===== src/rtl/mips_fetch_pkg.sv =====
// Shared definitions for the MIPS fetch stage: fetch state encoding, reset
// defaults and opcode field bounds.
package mips_fetch_pkg;

  typedef logic [1:0] fetch_state_t;

  localparam fetch_state_t RST_HOLD = 2'd0;
  localparam fetch_state_t FETCH    = 2'd1;
  localparam fetch_state_t KILL     = 2'd2;

  localparam logic [31:0] DEF_RESET_PC  = 32'h0040_0000;
  localparam logic [31:0] DEF_NOP_INSTR = 32'h0000_0000;

  localparam int OP_MSB = 31;
  localparam int OP_LSB = 26;

  // Branch/jump targets are forced onto a word boundary.
  function automatic logic [31:0] align_pc(input logic [31:0] addr);
    return addr & ~32'd3;
  endfunction

endpackage


===== src/rtl/if_id_register.sv =====
// IF/ID pipeline register: flush (to NOP, invalid) beats load, otherwise hold.
module if_id_register
  import mips_fetch_pkg::*;
#(
  parameter logic [31:0] NOP_INSTR = DEF_NOP_INSTR
) (
  input  logic        clk,
  input  logic        rst_n,
  input  logic        load,
  input  logic        flush,
  input  logic [31:0] instr_in,
  input  logic [31:0] pcplus4_in,
  output logic [31:0] instr,
  output logic [31:0] pcplus4,
  output logic        valid
);

  logic [31:0] instr_d, instr_q;
  logic [31:0] pcplus4_d, pcplus4_q;
  logic        valid_d, valid_q;

  // NOTE: every output of a combinational block gets a default first, so no path can infer a latch.
  always_comb begin
    instr_d   = instr_q;
    pcplus4_d = pcplus4_q;
    valid_d   = valid_q;
    if (flush) begin
      instr_d = NOP_INSTR;
      valid_d = 1'b0;
    end else if (load) begin
      instr_d   = instr_in;
      pcplus4_d = pcplus4_in;
      valid_d   = 1'b1;
    end
  end

  // NOTE: state updates use non-blocking assignments so every flop samples pre-edge values.
  always_ff @(posedge clk or negedge rst_n) begin
    if (!rst_n) begin
      instr_q   <= NOP_INSTR;
      pcplus4_q <= '0;
      valid_q   <= 1'b0;
    end else begin
      instr_q   <= instr_d;
      pcplus4_q <= pcplus4_d;
      valid_q   <= valid_d;
    end
  end

  assign instr   = instr_q;
  assign pcplus4 = pcplus4_q;
  assign valid   = valid_q;

endmodule


===== src/rtl/if_id_fetch_stage.sv =====
// MIPS instruction fetch stage with IF/ID register, req/ack instruction memory
// port, stall and redirect. Define FETCH_STATS_EN to add fetch/squash counters.
module if_id_fetch_stage
  import mips_fetch_pkg::*;
#(
  parameter logic [31:0] RESET_PC  = DEF_RESET_PC,
  parameter logic [31:0] NOP_INSTR = DEF_NOP_INSTR
) (
  input  logic        clk,
  input  logic        reset,
  input  logic        IF_Stall,
  input  logic        Redirect,
  input  logic [31:0] RedirectPC,
  output logic        IMem_Req,
  output logic [31:0] IMem_Addr,
  input  logic [31:0] IMem_RData,
  input  logic        IMem_Ack,
  output logic [31:0] PC,
  output logic [31:0] ID_Instruction,
  output logic [31:0] ID_PCPlus4,
  output logic        ID_Valid,
  output logic [5:0]  ID_OP
`ifdef FETCH_STATS_EN
  ,
  output logic [31:0] FetchCount,
  output logic [31:0] SquashCount
`endif
);

  fetch_state_t state_d, state_q;
  logic [31:0]  pc_d, pc_q;
  logic [31:0]  kill_addr_d, kill_addr_q;
  logic         req, ack_eff, redirect_eff, load, flush;

  always_comb begin
    state_d      = state_q;
    pc_d         = pc_q;
    kill_addr_d  = kill_addr_q;
    req          = 1'b0;
    load         = 1'b0;
    flush        = 1'b0;
    case (state_q)
      RST_HOLD: state_d = FETCH;
      FETCH:    req = !(IF_Stall && ID_Valid);
      KILL:     req = 1'b1;
      default:  state_d = FETCH;
    endcase
    ack_eff      = IMem_Ack && req;
    redirect_eff = Redirect && (state_q != RST_HOLD);

    if (redirect_eff) begin
      pc_d  = align_pc(RedirectPC);
      flush = 1'b1;
      // An outstanding request must still complete at its old address.
      if (req && !IMem_Ack) begin
        state_d = KILL;
        if (state_q == FETCH) kill_addr_d = pc_q;
      end else begin
        state_d = FETCH;
      end
    end else if (state_q == FETCH) begin
      if (ack_eff) begin
        load = 1'b1;
        pc_d = pc_q + 32'd4;
      end else if (!IF_Stall) begin
        flush = 1'b1;
      end
    end else if (state_q == KILL && IMem_Ack) begin
      state_d = FETCH;
    end
  end

  // NOTE: the address/data flops are reset too, so nothing downstream ever sees X after reset.
  always_ff @(posedge clk or negedge reset) begin
    if (!reset) begin
      state_q     <= RST_HOLD;
      pc_q        <= RESET_PC;
      kill_addr_q <= RESET_PC;
    end else begin
      state_q     <= state_d;
      pc_q        <= pc_d;
      kill_addr_q <= kill_addr_d;
    end
  end

  assign IMem_Req  = req;
  assign IMem_Addr = (state_q == KILL) ? kill_addr_q : pc_q;
  assign PC        = pc_q;

  if_id_register #(.NOP_INSTR(NOP_INSTR)) u_if_id (
    .clk        (clk),
    .rst_n      (reset),
    .load       (load),
    .flush      (flush),
    .instr_in   (IMem_RData),
    .pcplus4_in (pc_q + 32'd4),
    .instr      (ID_Instruction),
    .pcplus4    (ID_PCPlus4),
    .valid      (ID_Valid)
  );

  assign ID_OP = ID_Instruction[OP_MSB:OP_LSB];

`ifdef FETCH_STATS_EN
  logic [31:0] fetch_count_d, fetch_count_q;
  logic [31:0] squash_count_d, squash_count_q;

  always_comb begin
    fetch_count_d  = fetch_count_q;
    squash_count_d = squash_count_q;
    if (load) fetch_count_d = fetch_count_q + 32'd1;
    if (redirect_eff && (ID_Valid || ack_eff)) squash_count_d = squash_count_q + 32'd1;
  end

  always_ff @(posedge clk or negedge reset) begin
    if (!reset) begin
      fetch_count_q  <= '0;
      squash_count_q <= '0;
    end else begin
      fetch_count_q  <= fetch_count_d;
      squash_count_q <= squash_count_d;
    end
  end

  assign FetchCount  = fetch_count_q;
  assign SquashCount = squash_count_q;
`endif

endmodule


===== config.mk =====
export PLATFORM = ihp-sg13g2
export DESIGN_NAME = if_id_fetch_stage
export DESIGN_NICKNAME = d
export VERILOG_FILES = /design/src/rtl/mips_fetch_pkg.sv /design/src/rtl/if_id_register.sv /design/src/rtl/if_id_fetch_stage.sv
export SDC_FILE = /design/constraint.sdc
export NUM_CORES = 1
export LEC_CHECK = 0
export CAP_MARGIN = 20
export CORE_ASPECT_RATIO = 1.5
export CORE_MARGIN = 18
export CORE_UTILIZATION = 35
export DETAILED_ROUTE_END_ITERATION = 16
export DONT_BUFFER_PORTS = 1
export PLACE_DENSITY = 0.49
export SYNTH_ARGS = -nofsm -noshare
export SYNTH_HDL_FRONTEND = slang
export SYNTH_SLANG_ARGS = --single-unit

===== constraint.sdc =====
create_clock -name clk -period 1.46 [get_ports clk]
set_input_delay 0.292 -clock clk [delete_from_list [all_inputs] [get_ports clk]]
set_output_delay 0.292 -clock clk [all_outputs]
set_load 0.03 [all_outputs]

==> run_results.csv, run 1 <==
group,metric,value,unit
setup_path,path_common_cell,"buf_8",
drt,avgRoutedWirePerCell,37.05,µm
synth,synthMostInstantiatedCell,"dfrbpq_1",
power,p_switching,0.002815,W
clock_network,clkTransAtPathRegs,0.02,ns
sta,slew_violations,0,
finish,num_antenna_cells,0,
synth,synthFlopType,"dfrbpq_1",
finish,instances_no_fill,716,
status,violations,"fanout limit",
hold_path,hp-class,"primary input to asynchronous set/reset pin",
sta,fin_setup_tns,0,ns
sta,slew_headroom,0.8689,
finish,synthToLayoutAreaGrowth,16.37,%
power,swShare,0.2291,
synth,avgSynthCellArea,18.29,µm²
finish,fin_area,13450,µm²
synth,synth_common_cells,"dfrbpq_1 (125), nand2_1 (68), mux2_1 (56)",
clock_network,cts.sinks,125,
floorplanning,well_tap_count,0,
setup_path,cp.depth,4,
finish,multi_input_area,4387,µm²
sta,drv_fanout,1,
global_route,globalRoute.totalOverflow,0,
synth,yosysWarnings,1,
global_route,grt_pass1_wl,38790,µm
sta,rsz0062_at_grt,"true",
synth,synth_cells,632,
synth,syn_area,11560,µm²
setup_path,required,1.17,ns
sta,skew,0.008276,ns
power,seqPwrFrac,0.508,
sta,hold_viol,0,
setup_path,crit_start,"state_q[1]$_DFF_PN0_",
drt,ant_nets,0,
power,p_comb_frac,0.122,
job,maxCapViolations,0,
placed_design,placed_cells_incl_taps,655,
sta,setup_violations,0,
setup_path,cp.arrival,1.12,ns
power,p_int,0.009473,W
placed_design,pre_cts_slack,0.08117,ns
setup_path,cp_slowest_stage_delay,0.23,ns
setup_path,reg2reg_depth,7,
setup_path,crit_path_cell_trace,"nor2b_2 > buf_8 > buf_8 > mux2_2",
synth,yosys_register_bits,125,
clock_network,clockRootBuffer,"buf_8",
placed_design,hpwlAfterDp,20090,µm
power,power_frac_clock,0.370,
finish,nFillCells,1952,
drt,drcViolationCount,0,
setup_path,path_max_fanout,7,
global_route,antenna_found_initial,0,
placed_design,port_buffers,0,
synth,yosys.area.top_type,"dfrbpq_1",
placed_design,gp_congestion,0.5325,
global_route,grt_pass1_vias,4943,
floorplanning,io_pins,205,
finish,final_nets,784,
sta,fin_crit,1.410,ns
floorplanning,initial_core_util,0.3566,
drt,drt_iter0_drc,166,
synth,synth.area.top_cells,"dfrbpq_1 (53%), mux2_1 (8.8%), nand2_1 (4.3%), o21ai_1 (4.2%), xnor2_1 (3.6%)",
placed_design,placed_area,11630,µm²
drt,routed_wl,26530,µm
sta,fin_ws,0.05041,ns
clock_network,clock_latency,0.37,ns
clock_network,cts_made_buffers,49,
clock_network,htreeDepth,5,
synth,ys_seq_area_frac,0.5298,
synth,synth_cell_type_count,31,
setup_path,crit_type,"flop to primary output",
power,p_per_area,913.5,nW/µm²
setup_path,rr_startpoint,"PC[11]$_DFFE_PN0P_",
clock_network,cts_tree,"built",
floorplanning,die_w,184.4,µm
global_route,grt_max_degree,126,
floorplanning,dieHeight,258.6,µm
setup_path,crit_family,"multiplexers",
setup_path,end_kind,"primary output",
clock_network,clockBufferDepth,3,
status,status,"complete, but fails checks",
sta,fmax,709.4,MHz
synth,synth_top_area_frac,0.5298,
finish,regArea,6127,µm²
floorplanning,core,32410,µm²
setup_path,slowest_stage,"mux2_2",
drt,vias,4617,
power,leakagePower,1282,nW
sta,post-route-period-util,0.9655,
setup_path,cp-start-kind,"flop",
setup_path,crit_buf_inv,2,
drt,drt-vias-per-instance,6.448,
global_route,grt_use_total,0.07495,
finish,drive_gt1_frac,0.1690,
floorplanning,rows,58,
drt,dr.pass1.iters,4,
power,ir_worst_vdd,0.009301,V
floorplanning,dieArea,47680,µm²
sta,worst_pin_slew,0.3287,ns
## placed cells by master (no fill, tap or decap), drive strengths merged
cell | Yosys | layout
a22oi | 32 | 32
nand2b | 2 | 2
dfrbpq | 125 | 125
xor2 | 27 | 27
nand4 | 19 | 19
nor4 | 9 | 9
a21o | 2 | 2
buf | 83 | 152
nand2 | 69 | 69
inv | 38 | 41
xnor2 | 29 | 29
nor2b | 3 | 3
nand3 | 16 | 16
nor2 | 24 | 24
or2 | 2 | 2
dlygate4sd3 | 0 | 7
tielo | 1 | 6
a221oi | 1 | 1
nor3 | 5 | 5
and4 | 6 | 6
and3 | 5 | 5
a21oi | 14 | 14
or3 | 2 | 2
mux2 | 56 | 56
and2 | 9 | 9
o21ai | 53 | 53
## routing by layer
layer / GRT usage / vias to the layer above / share of wire / routed length (µm)
Metal1: - / 2370 / - / -
Metal2: 0.1828 / 2197 / 0.52 / 13760
Metal3: 0.1227 / 50 / 0.47 / 12490
Metal4: 0.0007545 / 0 / 0.011 / 285
Metal5: 0 / - / 0 / 0
## worst reg2reg max path, stage delays in order, from the launching register on
cell	delay (ns)
dfrbpq_1	0.19
and4_1	0.19
buf_1	0.12
nand4_1	0.13
buf_2	0.15
nor4_1	0.23
xnor2_1	0.14
o21ai_1	0.07
## state kept, by name, summed over array words and instances (netlist names)
signal and count:
u_if_id.instr 32, PC 30, kill_addr_q 30, u_if_id.pcplus4 30, state_q 2, u_if_id.valid 1
## kinds of logic after synthesis
logic type / share of synthesized area
AOI/OAI and AO/OA: 0.08608
xor gates and xnor gates: 0.07033
buffers and inverters: 0.09576
DFF: 0.5298
muxes: 0.08791
other: 0.0006279
and+or+nand+nor: 0.1295
## path summary, 6_finish.rpt
check,to,slack [ns]
max,IMem_Addr[14],0.05
min,u_if_id.instr[0]$_DFFE_PN0P_,0.03
min in group clk,PC[16]$_DFFE_PN0P_,0.03
max reg2reg,PC[27]$_DFFE_PN0P_,0.12
min reg2reg,kill_addr_q[13]$_DFFE_PN0P_,0.29
max in group asynchronous,PC[18]$_DFFE_PN0P_,1.30
## per-stage QoR
| stage | util | hold slack (ns) | total power, W |
|---|---|---|---|
| finish | 0.4150 | 0.02665 | 0.01229 |
| global route | 0.4150 | 0.002908 | 0.01278 |
| CTS | 0.4135 | 0.001992 | 0.01240 |
| detailed placement | 0.3588 | 0.2778 | 0.007755 |
| global placement | 0.3583 | 0.2719 | 0.007717 |
| floorplan | - | 0.2626 | 0.007367 |
## power groups by stage
stage | Sequential, W | Clock (W) | Combinational [W]
2_1_floorplan | 0.00628 | 0 | 0.00109
3_3_place_gp | 0.00628 | 0 | 0.00144
3_5_place_dp | 0.00629 | 0 | 0.00146
4_1_cts | 0.00627 | 0.00461 | 0.00152
5_1_grt | 0.00632 | 0.00480 | 0.00165
6_report | 0.00625 | 0.00455 | 0.00149
## repair_timing
| action | 4_1_cts | 5_1_grt |
|---|---|---|
| endpoints found under the setup margin | 30 | 42 |
| setup buffers | 1 | 1 |
| hold buffers | 6 | 1 |
| gates resized for setup | 36 | 11 |
| pin swaps | 0 | 1 |
| endpoints found under the hold margin | 6 | 1 |
## area by class of cell
type	count	share of cell area
clock buffers	49	0.1118
clock inverters	3	0.001214
inverters	38	0.01538
multi-input cells	385	0.3261
flip-flops and latches	125	0.4555
tie cells	6	0.003237
repair buffers	110	0.08673
(Power assumes the default switching activity.)
==> run 2, diff against run 1 <==
Settings changed: ABC_AREA set to 1, SYNTH_HIERARCHICAL set to 1.
==> run 2 against run 1 <==
The flow finishes with violations (fanout limit, setup timing). Synthesized area is 1.8% lower. Non-clock buffer count up 73. Flip-flop and latch count rose by 2. Die area decreased by 1.5%. Setup slack got worse by 0.84 ns. Synthesized cell count up 16%. Count of clock-buffer cells in the layout up 2. Routed wire length increased by 3.2%. Fmax decreased by 37%. Clock power hardly changed. Worst hold slack improved by 0.0036 ns. Core utilization grew 4.3 points. Critical path type is now flop to flop. Critical endpoint is now u_if_id/pcplus4[31]$_DFFE_PN0P_. Largest power group unchanged.
==> run_results.csv, run 2 <==
group,metric,value,unit
status,status,"complete, but fails checks",
status,violations,"fanout limit, setup timing",
clock_network,cts.sinks,127,
finish,layout_common_cells,"nand2_1 (246), dfrbpq_1 (117), nand3_1 (98)",
sta,post-route-period-util,1.541,
synth,syn_area,11360,µm²
clock_network,clkTransAtPathRegs,0.02,ns
floorplanning,core,32100,µm²
floorplanning,initial_core_util,0.3538,
sta,timing.hold.ws,0.03023,ns
clock_network,htreeDepth,5,
finish,drive_gt1_frac,0.2246,
drt,drt_iter0_drc,358,
finish,fin_util,0.4576,
synth,yosys.area.top_type,"dfrbpq_1",
drt,routed_wl,27380,µm
placed_design,pre_cts_slack,-0.8988,ns
global_route,grt_pass1_vias,5454,
drt,vias,5383,
global_route,globalRoute.totalOverflow,0,
sta,fin_ws,-0.7899,ns
global_route,antenna_found_initial,0,
sta,setup_violations,40,
sta,slew_headroom,0.8830,
clock_network,clockRootBuffer,"buf_8",
sta,drv_fanout,1,
setup_path,cp-start-kind,"flop",
placed_design,placed_cells_incl_taps,837,
synth,avgSynthCellArea,15.56,µm²
synth,yosys_register_bits,127,
sta,fin_setup_tns,-16.13,ns
power,p_per_area,949.4,nW/µm²
setup_path,cp.arrival,2.50,ns
setup_path,crit_path_cell_trace,"nand2_2 > nor3_2 > nand4_1 > buf_2 > nor3_2 > nand4_1 > buf_2 > nor3_2 > nand4_1 > buf_2 > nor3_2 > nand4_1 > nor3_2 > buf_1 > nand4_1 > and2_1 > nand3_1 > nand2_1",
floorplanning,die_w,183.1,µm
floorplanning,well_tap_count,0,
setup_path,required,1.71,ns
drt,avgRoutedWirePerCell,29.85,µm
power,ir_worst_vdd,0.01410,V
floorplanning,io_pins,205,
clock_network,clockBufferDepth,3,
setup_path,cp_slowest_stage_delay,0.22,ns
sta,fmax,444.5,MHz
finish,final_common_cell,"nand2_1",
floorplanning,dieHeight,256.6,µm
sta,skew,0.01570,ns
setup_path,crit_buf_inv,4,
sta,slew_violations,0,
setup_path,slowest_stage,"nor3_2",
drt,drcViolationCount,0,
finish,num_antenna_cells,0,
synth,synthMostInstantiatedCell,"nand2_1",
synth,synth.area.top_cells,"dfrbpq_1 (55%), nand2_1 (18%), nand3_1 (7.8%), o21ai_1 (5.2%), buf_8 (2.7%)",
hold_path,hp-class,"primary input to asynchronous set/reset pin",
finish,synthToLayoutAreaGrowth,29.33,%
setup_path,path_max_fanout,6,
placed_design,port_buffers,0,
setup_path,end_kind,"flop",
floorplanning,rows,58,
synth,yosysWarnings,4,
power,leakagePower,1199,nW
drt,drt-vias-per-instance,5.870,
setup_path,crit_family,"simple AND/OR/NAND/NOR gates",
setup_path,crit_type,"flop to flop",
finish,instances_no_fill,917,
sta,worst_pin_slew,0.2935,ns
finish,final_nets,985,
clock_network,cts_made_buffers,49,
drt,dr.pass1.iters,4,
synth,ys_seq_area_frac,0.5479,
sta,rsz0062_at_grt,"true",
sta,hold_viol,0,
synth,synth_cell_type_count,24,
synth,synth_common_cells,"nand2_1 (274), dfrbpq_1 (127), nand3_1 (98)",
job,maxCapViolations,0,
clock_network,clock_latency,0.37,ns
global_route,grt_use_total,0.07882,
synth,synth_top_area_frac,0.5479,
synth,synth_cells,730,
global_route,grt_max_degree,128,
global_route,grt_pass1_wl,40850,µm
sta,fin_crit,2.250,ns
floorplanning,dieArea,46980,µm²
drt,ant_nets,0,
finish,nFillCells,1914,
clock_network,cts_tree,"built",
synth,synthFlopType,"dfrbpq_1",
placed_design,gp_congestion,0.5285,
placed_design,hpwlAfterDp,20550,µm
==> run 2: through the flow <==
step	instance area [µm²]	total power (W)
floorplan	11410	0.008377
global placement	12160	0.009175
detailed placement	12160	0.009222
CTS	14350	0.01398
global route	14690	0.01455
finish	14690	0.01395
==> run 2: worst paths after layout <==
kind	slack [ns]	from	cells past startpoint	endpoint
worst max-delay path	-0.79	PC[3]$_DFFE_PN0P_	18	u_if_id/pcplus4[31]$_DFFE_PN0P_
worst min-delay path	0.03	reset	0	u_if_id/pcplus4[20]$_DFFE_PN0P_
worst max register to register	-0.79	PC[3]$_DFFE_PN0P_	18	u_if_id/pcplus4[31]$_DFFE_PN0P_
worst min register to register	0.29	kill_addr_q[17]$_DFFE_PN0P_	2	kill_addr_q[17]$_DFFE_PN0P_
max in group asynchronous	1.30	reset	0	u_if_id/instr[11]$_DFFE_PN0P_
min in group clk	0.03	IMem_RData[2]	2	u_if_id/instr[2]$_DFFE_PN0P_
==> run 2: routing by layer <==
| metal | vias up | wire (µm) | global-route usage | part of all wire |
|---|---|---|---|---|
| Metal1 | 2835 | - | - | - |
| Metal5 | - | 0 | 0 | 0 |
| Metal4 | 0 | 655 | 0.001627 | 0.024 |
| Metal3 | 71 | 12490 | 0.1256 | 0.46 |
| Metal2 | 2477 | 14230 | 0.1960 | 0.52 |
==> run 2: kinds of logic after synthesis <==
kind of cell | Yosys count | share of synthesized area
and+or+nand+nor | 411 | 0.2887
DFF | 127 | 0.5479
buffers and inverters | 95 | 0.07797
AOI/OAI and AO/OA | 81 | 0.06565
xor gates and xnor gates | 15 | 0.01917
other | 1 | 0.0006391
==> run 2: repair_timing <==
item                                    CTS  global route
hold endpoints to repair                  0             2
endpoints found under the setup margin   65           106
pin swaps                                11            10
resized for setup                        89            64
hold buffers                              0             2
setup buffers                            27            13
==> run 2: area by class of cell <==
type                            instances  area, µm²  area share
Tie cell                                6      43.55    0.002965
Sequential cell                       127       6240      0.4248
Clock inverter                          1      5.443   0.0003706
Multi-Input combinational cell        507       4413      0.3004
Clock buffer                           51       1519      0.1034
Inverter                               42      259.5     0.01767
Timing Repair Buffer                  183       2208      0.1503
==> run 2: worst reg2reg max path, stage delays in order (launching register included) <==
cell	delay, ns
dfrbpq_2	0.19
nand2_2	0.06
nor3_2	0.10
nand4_1	0.11
buf_2	0.11
nor3_2	0.10
nand4_1	0.11
buf_2	0.11
nor3_2	0.11
nand4_1	0.11
buf_2	0.11
nor3_2	0.08
nand4_1	0.17
nor3_2	0.22
buf_1	0.12
nand4_1	0.12
and2_1	0.12
nand3_1	0.04
nand2_1	0.05
==> run 2: power breakdown <==
part           switching (W)  internal (W)  total [W]
Combinational        0.00140      0.000900    0.00230
Clock                0.00132       0.00326    0.00458
Sequential          0.000969       0.00610    0.00707
Total                0.00369        0.0103     0.0139
==> run 3, diff against run 2 <==
Settings changed: ABC_AREA 1 to 0.
==> run 3 against run 2 <==
The run ends with fanout limit unresolved. Final cell count is 17% lower. First-iteration DRC count fell by 41%. Setup slack better by 0.79 ns. Critical path depth is 12 lower. Critical endpoint is now IMem_Addr[26].
==> run_results.csv, run 3 <==
group,metric,value,unit
drt,avgRoutedWirePerCell,35.70,µm
synth,avgSynthCellArea,19.27,µm²
drt,drt-vias-per-instance,6.336,
sta,setup_violations,0,
hold_path,hp-class,"primary input to asynchronous set/reset pin",
synth,synth_common_cells,"dfrbpq_1 (127), nand2_1 (88), mux2_1 (78)",
sta,fin_ws,0.002501,ns
finish,synthToLayoutAreaGrowth,19.57,%
power,p_per_area,928.7,nW/µm²
synth,synth_xor_area_frac,0.07045,
finish,layout_common_cells,"dfrbpq_1 (124), nand2_1 (85), buf_1 (77)",
sta,post-route-period-util,0.9983,
drt,drcViolationCount,0,
setup_path,cp-start-kind,"flop",
finish,regArea,6227,µm²
synth,synth_cell_type_count,33,
setup_path,end_kind,"primary output",
synth,yosys_register_bits,127,
clock_network,clock_latency,0.39,ns
setup_path,path_max_fanout,8,
synth,ys_seq_area_frac,0.5118,
status,status,"complete, but fails checks",
drt,drt_iter0_drc,213,
global_route,grt_max_degree,128,
finish,final_nets,828,
setup_path,cp.arrival,1.17,ns
job,maxCapViolations,0,
power,p_total,0.01350,W
clock_network,cts_tree,"built",
floorplanning,rows,60,
global_route,grt_pass1_wl,39590,µm
placed_design,hpwlAfterDp,20220,µm
synth,yosys.area.top_type,"dfrbpq_1",
floorplanning,io_pins,205,
clock_network,cts.sinks,127,
power,ir_worst_vdd,0.009952,V
global_route,grt_pass1_vias,5073,
setup_path,r2r-end,"u_if_id/pcplus4[19]$_DFFE_PN0P_",
sta,drv_fanout,1,
sta,fin_setup_tns,0,ns
finish,final_common_cell,"dfrbpq_1",
floorplanning,dieHeight,264.3,µm
finish,nFillCells,2060,
drt,vias,4809,
setup_path,rrSetupSlack,0.10,ns
floorplanning,dieArea,49720,µm²
placed_design,gp_congestion,0.5532,
setup_path,required,1.17,ns
sta,slew_violations,0,
sta,worst_pin_slew,0.3405,ns
floorplanning,core,34400,µm²
synth,synthFlopType,"dfrbpq_1",
floorplanning,die_w,188.2,µm
setup_path,crit_type,"flop to primary output",
finish,multi_input_area,4906,µm²
floorplanning,well_tap_count,0,
global_route,grt_use_total,0.07234,
finish,drive_gt1_frac,0.1765,
synth,syn_area,12160,µm²
clock_network,clockBufferDepth,3,
synth,synthMostInstantiatedCell,"dfrbpq_1",
sta,fin_crit,1.457,ns
clock_network,htreeDepth,5,
clock_network,clockRootBuffer,"buf_8",
sta,rsz0062_at_grt,"true",
clock_network,cts_made_buffers,49,
drt,dr.pass1.iters,4,
global_route,globalRoute.totalOverflow,0,
drt,ant_nets,0,
floorplanning,initial_core_util,0.3534,
placed_design,port_buffers,0,
global_route,antenna_found_initial,0,
synth,synth-simple-area-share,0.1491,
finish,num_antenna_cells,0,
synth,synth.area.top_cells,"dfrbpq_1 (51%), mux2_1 (12%), nand2_1 (5.3%), xnor2_1 (5.0%), o21ai_1 (3.1%)",
drt,routed_wl,27090,µm
placed_design,pre_cts_slack,0.04441,ns
setup_path,reg2reg_depth,7,
synth,synth-compound-area-share,0.05746,
sta,hold_viol,0,
clock_network,clkTransAtPathRegs,0.02,ns
synth,synth_top_area_frac,0.5118,
sta,fmax,686.1,MHz
sta,skew,0.03315,ns
synth,synth_cells,631,
power,leakagePower,1349,nW
synth,synth_comb_area_leader,"simple AND/OR/NAND/NOR gates",
status,violations,"fanout limit",
synth,yosysWarnings,4,
sta,slew_headroom,0.8642,
synth,muxShareOfSynthArea,0.1197,
setup_path,rr_startpoint,"PC[3]$_DFFE_PN0P_",
[run 3: cell count changes in the layout (fill, tap and decap cells not counted), sizes merged, moves of 32 or more]
cell	before	now
nand2	276	89
buf	232	163
nand2b	3	35
mux2	0	80
inv	43	9
nand3	98	17
[run 3: final cells by class]
cell class,count,share of cell area
tie cells,6,0.002996
repair buffers,146,0.1235
clock inverters,1,0.0003745
clock buffers,50,0.1040
flip-flops and latches,127,0.4284
multi-input cells,421,0.3375
inverters,8,0.003246
[run 3: cell families (layout without fill, tap and decap cells)]
| kind of cell | Yosys count | in the layout |
|---|---|---|
| AND/OR/NAND/NOR | 205 | 205 |
| flip-flops | 127 | 127 |
| buffers and inverters | 82 | 205 |
| multiplexers | 80 | 80 |
| AO/OA/AOI/OAI | 77 | 77 |
| XOR/XNOR | 59 | 59 |
| other | 1 | 6 |
[run 3: per-stage QoR]
step	utilization	instances	hold WS, ns	cell area, µm²
2_1_floorplan	-	636	0.2626	12190
4_1_cts	0.4107	737	0.0006905	14130
6_report	0.4225	759	0.02524	14540
3_5_place_dp	0.3530	668	0.2762	12140
3_3_place_gp	0.3530	668	0.2716	12140
5_1_grt	0.4225	759	0.001621	14540
[run 3: where the power goes]
part | internal, W | switching (W) | total, W
Clock | 0.00325 | 0.00132 | 0.00458
Sequential | 0.00604 | 0.000936 | 0.00698
Combinational | 0.000941 | 0.000999 | 0.00194
[run 3: worst max-delay path by stage]
stage,cells past startpoint,startpoint,end
after floorplan,8,PC[3]$_DFFE_PN0P_,u_if_id/pcplus4[28]$_DFFE_PN0P_
after global placement,7,PC[3]$_DFFE_PN0P_,PC[17]$_DFFE_PN0P_
after detailed placement,9,Redirect,u_if_id/instr[10]$_DFFE_PN0P_
after CTS,6,state_q[1]$_DFF_PN0_,IMem_Addr[26]
after global routing,6,state_q[1]$_DFF_PN0_,IMem_Addr[26]
final,6,state_q[1]$_DFF_PN0_,IMem_Addr[26]
[run 3: what timing repair did]
action                                  4_1_cts  5_1_grt
endpoints found under the setup margin       31       87
hold endpoints to repair                     16       17
setup buffers                                 2        5
resized for setup                            40       20
hold buffers                                 16       17
pin swaps                                     0        4
[run 3: per-layer routing]
metal / track usage / wire length (µm)
Metal2: 0.1787 / 14320
Metal3: 0.1171 / 12430
Metal4: 0.0009061 / 338
Metal5: 0 / 7
[run 3: worst max-delay path: stages, from the launching register on]
cell and delay [ns]:
dfrbpq_2 0.18, nor2b_2 0.15, buf_8 0.12, buf_16 0.08
nand2_2 0.05, o21ai_1 0.08, buf_8 0.13
